[config.mk]
export PLATFORM = ihp-sg13g2
export DESIGN_NAME = hazard_ctrl
export DESIGN_NICKNAME = d
export VERILOG_FILES = /design/src/rtl/hazard_ctrl.sv
export SDC_FILE = /design/constraint.sdc
export NUM_CORES = 1
export LEC_CHECK = 0
export ABC_CLOCK_PERIOD_IN_PS = 2400
export CAP_MARGIN = 20
export CORE_MARGIN = 18
export CORE_UTILIZATION = 38
export DETAILED_ROUTE_END_ITERATION = 12
export DONT_BUFFER_PORTS = 1
export PLACE_DENSITY = 0.58
export SYNTH_ARGS = -nofsm -noshare
export SYNTH_HDL_FRONTEND = slang
export SYNTH_SLANG_ARGS = --single-unit
export TNS_END_PERCENT = 5
[constraint.sdc]
create_clock -name CLK -period 2.4 [get_ports CLK]
set_clock_uncertainty 0.15 [all_clocks]
set_input_delay 0.12 -clock CLK [delete_from_list [all_inputs] [get_ports CLK]]
set_output_delay 0.12 -clock CLK [all_outputs]
set_load 0.02 [all_outputs]
[src/rtl/hazard_ctrl.sv]
// hazard_ctrl: pipeline hazard/forwarding control; optional PC-write tracking under HAZ_PCWRITE_EN
module hazard_ctrl #(
  parameter int CNTW = 16
) (
  input  logic            CLK,
  input  logic            RST,
  input  logic [3:0]      RA1D,
  input  logic [3:0]      RA2D,
  input  logic [3:0]      WA3D,
  input  logic            RegWriteD,
  input  logic            MemtoRegD,
  input  logic            BranchTakenE,
  output logic            StallF,
  output logic            StallD,
  output logic            FlushD,
  output logic            FlushE,
  output logic [1:0]      ForwardAE,
  output logic [1:0]      ForwardBE,
  output logic [CNTW-1:0] LdStallCnt
);
  logic [3:0] ra1_e, ra2_e, wa3_e, wa3_m, wa3_w;
  logic       rw_e, rw_m, rw_w, mtr_e, mtr_m;
  logic       ld_use, pc_wr_pend;
  logic       m_ok, a_m, b_m, a_w, b_w;
`ifdef HAZ_PCWRITE_EN
  assign pc_wr_pend = (RegWriteD & WA3D == 4'd15) | (rw_e & wa3_e == 4'd15) | (rw_m & wa3_m == 4'd15);
`else
  assign pc_wr_pend = 1'b0;
`endif
  assign ld_use = mtr_e & rw_e & (wa3_e == RA1D | wa3_e == RA2D);
  // a load in M has no data yet, so only ALU results forward from M
  assign m_ok = rw_m & ~mtr_m;
  assign a_m  = m_ok & wa3_m == ra1_e & ra1_e != 4'd15;
  assign b_m  = m_ok & wa3_m == ra2_e & ra2_e != 4'd15;
  assign a_w  = rw_w & wa3_w == ra1_e & ra1_e != 4'd15;
  assign b_w  = rw_w & wa3_w == ra2_e & ra2_e != 4'd15;
  always_comb begin
    ForwardAE = a_m ? 2'b10 : a_w ? 2'b01 : 2'b00;
    ForwardBE = b_m ? 2'b10 : b_w ? 2'b01 : 2'b00;
    StallF    = ~BranchTakenE & (ld_use | pc_wr_pend);
    StallD    = ~BranchTakenE & ld_use;
    FlushD    = BranchTakenE | pc_wr_pend;
    FlushE    = BranchTakenE | ld_use;
  end
  always_ff @(posedge CLK) begin
    if (RST | FlushE) begin
      ra1_e <= '0;
      ra2_e <= '0;
      wa3_e <= '0;
      rw_e  <= 1'b0;
      mtr_e <= 1'b0;
    end else begin
      ra1_e <= RA1D;
      ra2_e <= RA2D;
      wa3_e <= WA3D;
      rw_e  <= RegWriteD;
      mtr_e <= MemtoRegD;
    end
    if (RST) begin
      wa3_m      <= '0;
      rw_m       <= 1'b0;
      mtr_m      <= 1'b0;
      wa3_w      <= '0;
      rw_w       <= 1'b0;
      LdStallCnt <= '0;
    end else begin
      wa3_m <= wa3_e;
      rw_m  <= rw_e;
      mtr_m <= mtr_e;
      wa3_w <= wa3_m;
      rw_w  <= rw_m;
      if (ld_use & ~BranchTakenE & ~&LdStallCnt) LdStallCnt <= LdStallCnt + 1'b1;
    end
  end
endmodule

==> results of run 1 <==
==> power groups by stage <==
stage / registers (mW) / logic [mW] / clock network [mW]
global route: 0.944 / 0.0689 / 0.344
CTS: 0.944 / 0.0594 / 0.318
global placement: 0.956 / 0.0360 / 0
floorplan: 0.954 / 0.0391 / 0
finish: 0.944 / 0.0616 / 0.304
detailed placement: 0.956 / 0.0368 / 0
==> Yosys cell counts (all sizes together) <==
| cell | instances | area share (%) |
|---|---|---|
| nor2b | 26 | 6.3 |
| a221oi | 1 | 0.38 |
| xnor2 | 20 | 7.7 |
| nor2 | 13 | 2.5 |
| or2 | 2 | 0.48 |
| inv | 3 | 0.43 |
| nand3 | 12 | 2.9 |
| mux2 | 14 | 6.7 |
| buf | 9 | 2.4 |
| nor3 | 5 | 1.2 |
| and2 | 20 | 4.8 |
| nand4 | 12 | 3.5 |
| o21ai | 1 | 0.24 |
| a21oi | 6 | 1.6 |
| tiehi | 1 | 0.19 |
| nand2b | 2 | 0.63 |
| dfrbpq | 41 | 53 |
| and3 | 4 | 1.3 |
| dlygate4sd2 | 2 | 0.77 |
| nand3b | 1 | 0.34 |
| nand2 | 5 | 0.96 |
| and4 | 4 | 1.5 |
==> logic make-up (layout without fill, tap and decap cells) <==
logic type	Yosys count	in the layout	synth area share, %
AO/OA/AOI/OAI	8	8	2.212
XOR/XNOR	20	20	7.692
buffers and inverters	14	44	3.558
flip-flops	41	41	53.22
multiplexers	14	14	6.731
other	1	41	0.1923
AND/OR/NAND/NOR	106	106	26.39
==> sequential cells by signal (all words and copies together) (netlist names) <==
register	count
mtr_e	1
wa3_e	4
mtr_m	1
ra2_e	4
wa3_m	4
rw_w	1
rw_e	1
ra1_e	4
wa3_w	4
LdStallCnt	16
rw_m	1
==> worst paths after layout <==
kind / cells after the start / to
setup / recovery: 5 / StallF
setup reg to reg: 6 / LdStallCnt[12]
hold / removal: 0 / FlushD
hold reg to reg: 1 / rw_w
==> metal layers <==
metal / wire length, µm / vias up
Metal5: 0 / -
Metal3: 2710 / 10
Metal2: 3620 / 612
Metal1: - / 817
Metal4: 56 / 0
==> per-stage QoR <==
| stage | cell area (µm²) | hold WS, ps | setup WS (ps) | total power [mW] | utilization (%) |
|---|---|---|---|---|---|
| finish | 4442 | 91.36 | 702.3 | 1.310 | 45.48 |
| global route | 4442 | 96.95 | 578.6 | 1.357 | 45.48 |
| CTS | 4398 | 96.23 | 626.4 | 1.322 | 45.04 |
| detailed placement | 3968 | 45.07 | 843.2 | 0.9931 | 40.64 |
| global placement | 3968 | 45.00 | 914.3 | 0.9920 | 40.64 |
| floorplan | 4064 | 56.54 | 1112 | 0.9928 | - |
==> area by class of cell <==
type | instances | area share (%)
flip-flops and latches | 41 | 45.22
multi-input cells | 148 | 36.56
repair buffers | 25 | 7.353
tie cells | 41 | 6.699
clock buffers | 9 | 2.941
clock inverters | 7 | 0.8578
inverters | 3 | 0.3676
==> worst max-delay path: stages (launching register included) <==
cell	delay, ps
dfrbpq_1	220
xnor2_1	110
nand4_1	230
a21oi_2	220
buf_1	200
buf_1	220
==> key figures, run 1 <==
Worst setup path
  – RR Startpoint: wa3_e[3]
  – Flop-to-flop setup slack: 830 ps
  – CP required: 2130 ps
  – Crit Path Class: reg2out
  – Crit path from: wa3_e[3]
  – Crit-path max FO: 8
  – Crit end category: primary output
  – Startpoint types: flip-flop
  – CP arrival: 1430 ps

Pwr
  – Peak supply drop: 3274 µV
  – Combinational share of power: 4.7%
  – Internal power: 1.116 mW
  – Switch share: 14.83%
  – Sequential share of power: 72.1%
  – Leak: 344.7 nW
  – P_sw: 194.4 µW
  – Pwr dens: 295.0 mW/mm²
  – Clock Power Share: 23.2%

Detailed routing
  – Initial DRC count: 54
  – Vias/cell: 5.252
  – DRC Markers: 0
  – WL final: 6387 µm
  – Post-route ant nets: 0
  – Drt first pass iters: 4
  – Drt wl/cell: 23.31 µm
  – Via count: 1439

Placed design
  – Port Buffers: 0
  – DPL Wire Length: 4628 µm
  – Final GP Congestion: 0.4806
  – Inst Count DP: 236

Die
  – Die X: 135.7 µm
  – Tap Count: 0
  – Initial Utilization: 38.65%
  – Number of top-level pins: 41
  – DIE HEIGHT: 135.7 µm
  – Core box area: 0.009765 mm²
  – DIE AREA: 0.01840 mm²
  – Std-Cell Rows: 26

Synthesis
  – Mapped Avg Cell Area: 18.50 µm²
  – Synth Cell Area: 0.003774 mm²
  – #FFs+latches synth: 41
  – Seq/Total Area, Yosys: 53.22%
  – Mapped Cells: 204
  – Netlist cell types: 26
  – Total of warnings raised by yosys: 1

Timing
  – Final hold vios: 0
  – Setup TNS: 0 ps
  – RSZ-0062 raised after global routing: false
  – Minimum clock period: 1698 ps
  – Slew Limit Fails: 0
  – Max-fanout violation count: 0
  – Slew headroom: 86.82%
  – Setup violators final: 0
  – Fmax: 589.0 MHz
  – Worst slew pin tran: 330.5 ps
  – Period utilization: 70.74%

Finish
  – Nets: 286
  – Reg area: 0.002009 mm²
  – Ant diodes: 0
  – Finished Layout Cells: 274
  – Area occupied by multi-input gates: 0.001624 mm²
  – Area grow syn2layout: 17.69%
  – Fraction of layout cells with a size suffix above 1: 4.015%
  – # fillers: 605
  – Most frequent cells in the layout: 41 x dfrbpq_1, 41 x tiehi, 26 x nor2b_1

GRT
  – Grt peak-use layer: Metal2
  – Metal4 usage: 0%
  – Largest net degree at the start of global routing: 41
  – Initial antenna violation count: 0
  – First-pass GRT wire length: 9849 µm
  – Total GRT Usage: 5.081%
  – Number of global-route vias before repair: 1405
  – Metal3 GRT Util: 7.082%
  – Global route overflow: 0
  – Metal2 Use GR: 14.08%

Clock tree
  – Htree depth: 3
  – TritonCTS clock tree: done
  – Postcts setup bufs: 0
  – Insertion delay to the later sink of the worst-skew pair: 230 ps
  – CTS Sinks: 41
  – Clock Path Buffers: 2
  – Clk root buf: buf_4
  – Hold_buf cts: 16
  – Cts bufs inserted: 9
  – Post-CTS resize count: 0
  – Clk pin slew, worst setup/hold paths: 40 ps

Run status
  – Status: finished, final reports clean

Min path
  – HP Start: BranchTakenE
  – Worst min-delay path class: in2out

Job
  – Max-Cap Viols: 0
No activity file was read; power rests on OpenSTA's default activity.
==> run 2: changes to the inputs <==
--- a/config.mk
+++ b/config.mk
@@ -5,7 +5,7 @@
 export SDC_FILE = /design/constraint.sdc
 export NUM_CORES = 1
 export LEC_CHECK = 0
-export ABC_CLOCK_PERIOD_IN_PS = 2400
+export ABC_CLOCK_PERIOD_IN_PS = 1600
 export CAP_MARGIN = 20
 export CORE_MARGIN = 18
 export CORE_UTILIZATION = 38
==> constraint.sdc (replaced) <==
create_clock -name CLK -period 1.6 [get_ports CLK]
set_clock_uncertainty 0.15 [all_clocks]
set_input_delay 0.08 -clock CLK [delete_from_list [all_inputs] [get_ports CLK]]
set_output_delay 0.08 -clock CLK [all_outputs]
set_load 0.02 [all_outputs]
==> run 2 against run 1 <==
Net effect:
- die area unchanged
- highest routed layer unchanged
- critical endpoint is now LdStallCnt[6]
- global-route usage up 0.33 points
- core utilization rose by 2.5 points
- worst setup slack lost 560 ps
- cell area rose by 5.6%
- clock power rose by 54%
- total power up 51%
- sequential share of layout area decreased by 2.4 points
==> key figures, run 2 (synthesis gave the netlist of run 1 again) <==
Run status
  – Status: finished, final reports clean

GRT
  – Total GRT Usage: 5.407%
  – Largest net degree at the start of global routing: 32
  – Initial antenna violation count: 0
  – Global route overflow: 0
  – First-pass GRT wire length: 10510 µm
  – Number of global-route vias before repair: 1598

Finish
  – Finished Layout Cells: 295
  – # fillers: 573
  – Largest register by flop count: LdStallCnt
  – Post-route design area: 0.004688 mm²
  – Final Util: 48.01%
  – Area occupied by multi-input gates: 0.001631 mm²
  – Area grow syn2layout: 24.23%
  – Fraction of layout cells with a size suffix above 1: 5.085%
  – Max reg flops: 16
  – Reg area: 0.002009 mm²
  – Most frequent cells in the layout: 41 x dfrbpq_1, 41 x tiehi, 26 x nor2b_1
  – Ant diodes: 0
  – Nets: 307

Pwr
  – Peak supply drop: 2185 µV
  – Pwr dens: 422.3 mW/mm²
  – Clock Power Share: 23.6%
  – Combinational share of power: 4.9%
  – Leak: 339.0 nW
  – Internal power: 1.679 mW
  – Switch share: 15.20%
  – Sequential share of power: 71.5%
  – P_sw: 300.9 µW
  – Tot Pwr: 1.980 mW

Detailed routing
  – Drt first pass iters: 4
  – Drt wl/cell: 22.23 µm
  – WL final: 6558 µm
  – WL Metal3: 2792 µm
  – Initial DRC count: 78
  – DRC Markers: 0
  – Vias/cell: 5.224
  – Post-route ant nets: 0
  – Via count: 1541
  – DR WL Metal4: 38 µm
  – WL Metal2: 3727 µm

Worst setup path
  – CP required: 1570 ps
  – Crit end category: flip-flop
  – Startpoint types: flip-flop
  – Crit Path Class: reg2reg
  – Crit-path max FO: 7
  – CP arrival: 1430 ps
  – Flop-to-flop setup slack: 140 ps

Die
  – Core box area: 0.009765 mm²
  – DIE HEIGHT: 135.7 µm
  – Tap Count: 0
  – Initial Utilization: 38.65%
  – DIE AREA: 0.01840 mm²
  – Std-Cell Rows: 26
  – Number of top-level pins: 41
  – Die X: 135.7 µm

Placed design
  – DP Worst Slack: 149.0 ps
  – DPL Wire Length: 4713 µm
  – Inst Count DP: 249
  – Final GP Congestion: 0.4782
  – Placed instance area: 0.004064 mm²
  – Port Buffers: 0

Timing
  – Fin Hold WS: 11.46 ps
  – Max-fanout violation count: 0
  – Final hold vios: 0
  – Period utilization: 91.27%
  – RSZ-0062 raised after global routing: false
  – Setup violators final: 0
  – Worst Slack Setup Final: 139.7 ps
  – Slew headroom: 85.95%
  – Fmax: 684.8 MHz
  – Slew Limit Fails: 0
  – Worst slew pin tran: 352.3 ps
  – Setup TNS: 0 ps
  – Minimum clock period: 1460 ps

Clock tree
  – Postcts setup bufs: 0
  – Insertion delay to the later sink of the worst-skew pair: 230 ps
  – TritonCTS clock tree: done
  – Clk pin slew, worst setup/hold paths: 50 ps
  – Clock Path Buffers: 2
  – Clk root buf: buf_4
  – Cts bufs inserted: 9
  – CTS Sinks: 41
  – Htree depth: 3

Min path
  – Worst min-delay path class: in2out

Job
  – Max-Cap Viols: 0
run 2: cell types whose count changed in the layout (fill, tap and decap cells not counted), sizes merged:
cell | before | now
buf | 18 | 30
dlygate4sd3 | 16 | 25
run 2: per-layer routing:
metal / vias to the layer above / track usage (%) / share of wire [%]
Metal1: 859 / - / -
Metal4: 0 / 0 / 0.58
Metal5: - / 0 / 0
Metal3: 7 / 8.088 / 43
Metal2: 675 / 14.26 / 57
run 2: timing repair:
| action | CTS | global route |
|---|---|---|
| hold buffers | 25 | 0 |
| endpoints found under the setup margin | 0 | 5 |
| endpoints found under the hold margin | 41 | 0 |
| resized for setup | 0 | 3 |
run 2: final cells by class:
type | count | area share (%)
Sequential cell | 41 | 42.84
Multi-Input combinational cell | 148 | 34.79
Timing Repair Buffer | 46 | 12.07
Tie cell | 41 | 6.347
Clock buffer | 9 | 2.786
Clock inverter | 7 | 0.8127
Inverter | 3 | 0.3483
run 2: power groups by stage:
stage          Sequential (mW)  Combinational (mW)  Clock (mW)
5_1_grt                   1.41               0.109       0.533
3_3_place_gp              1.43              0.0552           0
2_1_floorplan             1.43              0.0586           0
3_5_place_dp              1.43              0.0563           0
4_1_cts                   1.42              0.0929       0.489
6_report                  1.42              0.0966       0.467
run 2: critical path, cell delays in order (launching register included):
cell	delay [ps]
dfrbpq_1	210
xnor2_1	110
nand4_1	220
a21oi_2	160
buf_1	180
nand4_1	150
mux2_1	160
run 2: worst paths after layout:
check | endpoint | depth (start not counted) | from
worst max-delay path | LdStallCnt[6] | 6 | wa3_e[2]
worst min-delay path | FlushD | 0 | BranchTakenE
worst max register to register | LdStallCnt[6] | 6 | wa3_e[2]
worst min register to register | rw_w | 1 | rw_m
==> run 3: changes to the inputs <==
--- a/config.mk
+++ b/config.mk
@@ -11,7 +11,7 @@
 export CORE_UTILIZATION = 38
 export DETAILED_ROUTE_END_ITERATION = 12
 export DONT_BUFFER_PORTS = 1
-export PLACE_DENSITY = 0.58
+export PLACE_DENSITY = 0.6
 export SYNTH_ARGS = -nofsm -noshare
 export SYNTH_HDL_FRONTEND = slang
 export SYNTH_SLANG_ARGS = --single-unit
==> run 3 against run 2 <==
Net effect:
- critical path type unchanged
- largest cell class unchanged
- global-route usage shrank 0.22 points
- final cell count rose by 0.34%
- total power decreased by 0.48%
- highest routed layer is now Metal5
- worst hold slack got worse by 1.4 ps
==> key figures, run 3 (synthesis gave the netlist of run 1 again) <==
Run status
  – Status: finished, final reports clean

Detailed routing
  – Initial DRC count: 85
  – Post-route ant nets: 0
  – DRC Markers: 0
  – Via count: 1564
  – Drt first pass iters: 4
  – Vias/cell: 5.284
  – Drt wl/cell: 21.46 µm
  – WL final: 6351 µm

Min path
  – Worst min-delay path class: in2out
  – HP Start: BranchTakenE
  – Hold EP: FlushD
  – Hold Path Cell Cnt: 0

Finish
  – Most frequent cells in the layout: 41 x dfrbpq_1, 41 x tiehi, 27 x dlygate4sd3_1
  – Max reg flops: 16
  – Nets: 308
  – Largest register by flop count: LdStallCnt
  – Ant diodes: 0
  – Fraction of layout cells with a size suffix above 1: 5.068%
  – Area grow syn2layout: 24.90%

Die
  – Std-Cell Rows: 26
  – Die X: 135.7 µm
  – DIE HEIGHT: 135.7 µm
  – Tap Count: 0
  – Core box area: 0.009765 mm²
  – Number of top-level pins: 41
  – DIE AREA: 0.01840 mm²
  – Initial Utilization: 38.65%

Worst setup path
  – CP required: 1560 ps
  – R2R depth: 6
  – Startpoint types: flip-flop
  – Crit-path max FO: 8
  – Flop-to-flop setup slack: 180 ps
  – CP arrival: 1380 ps
  – Crit Path Class: reg2reg
  – Crit end category: flip-flop
  – Reg2reg end: LdStallCnt[10]
  – RR Startpoint: wa3_e[2]

GRT
  – Global route overflow: 0
  – Initial antenna violation count: 0
  – Total GRT Usage: 5.182%
  – Largest net degree at the start of global routing: 30
  – Number of global-route vias before repair: 1637
  – First-pass GRT wire length: 10490 µm

Timing
  – Slew Limit Fails: 0
  – Final hold vios: 0
  – Worst Slack Setup Final: 180.6 ps
  – Setup violators final: 0
  – Worst slew pin tran: 357.3 ps
  – Max-fanout violation count: 0
  – Slew headroom: 85.75%
  – Setup TNS: 0 ps
  – Period utilization: 88.71%
  – Minimum clock period: 1419 ps
  – RSZ-0062 raised after global routing: false
  – Fmax: 704.5 MHz

Clock tree
  – Htree depth: 3
  – Clock Path Buffers: 2
  – Clk root buf: buf_4
  – Clk pin slew, worst setup/hold paths: 40 ps
  – CTS Sinks: 41
  – TritonCTS clock tree: done
  – Cts bufs inserted: 9
  – Insertion delay to the later sink of the worst-skew pair: 230 ps

Pwr
  – Leak: 338.5 nW
  – Peak supply drop: 6237 µV
  – Pwr dens: 418.0 mW/mm²

Placed design
  – Port Buffers: 0
  – Final GP Congestion: 0.4717
  – DP Worst Slack: 149.8 ps
  – DPL Wire Length: 4612 µm

Job
  – Max-Cap Viols: 0
-- run 3: worst max-delay path by stage --
stage,startpoint,end,depth (start not counted)
after detailed placement,wa3_e[2],ra2_e[3],6
after CTS,RST,ra2_e[3],4
final,wa3_e[2],LdStallCnt[10],6
after global placement,wa3_e[2],ra2_e[3],6
after global routing,wa3_e[1],LdStallCnt[8],6
after floorplan,LdStallCnt[2],LdStallCnt[3],6
-- run 3: power breakdown --
group | switching (mW) | total [mW] | internal, mW
Sequential | 0.0114 | 1.42 | 1.40
Clock | 0.237 | 0.457 | 0.220
Combinational | 0.0420 | 0.0970 | 0.0550
-- run 3: worst max-delay path, stage by stage, from the launching register on --
cell and delay [ps]:
dfrbpq_1 210, xnor2_1 120, nand4_1 220, a21oi_2 110, buf_2 170, and3_1 160
mux2_1 160
-- run 3: layout make-up --
class | count | area [µm²]
Sequential cell | 41 | 2009
Inverter | 3 | 16.33
Multi-Input combinational cell | 148 | 1631
Fill cell | 571 | 5051
Tie cell | 41 | 297.6
Clock buffer | 9 | 130.6
Clock inverter | 7 | 38.10
Timing Repair Buffer | 47 | 591.5
-- run 3: per-layer routing --
metal	share of wire (%)	vias up	global-route usage [%]	routed length, µm
Metal2	58	679	13.64	3684
Metal5	0.16	-	0	10
Metal3	41	23	7.773	2611
Metal1	-	860	-	-
Metal4	0.72	2	0	46
-- run 3: stage by stage --
stage                     util, %  cells  hold slack [ps]  cell area (µm²)  power, mW
after floorplan                 -    244            16.54             4064      1.489
final                       48.27    296            10.02             4714      1.970
after CTS                   47.88    292            10.10             4676      1.984
after global routing        48.27    296            10.25             4714      2.033
after detailed placement    41.64    249            1.562             4066      1.491
after global placement      41.64    249            3.275             4066      1.489
-- run 3: what timing repair did --
action,in CTS,in global routing
setup buffers,0,0
resized for setup,0,2
hold buffers,27,0
endpoints found under the hold margin,41,0
endpoints found under the setup margin,0,9
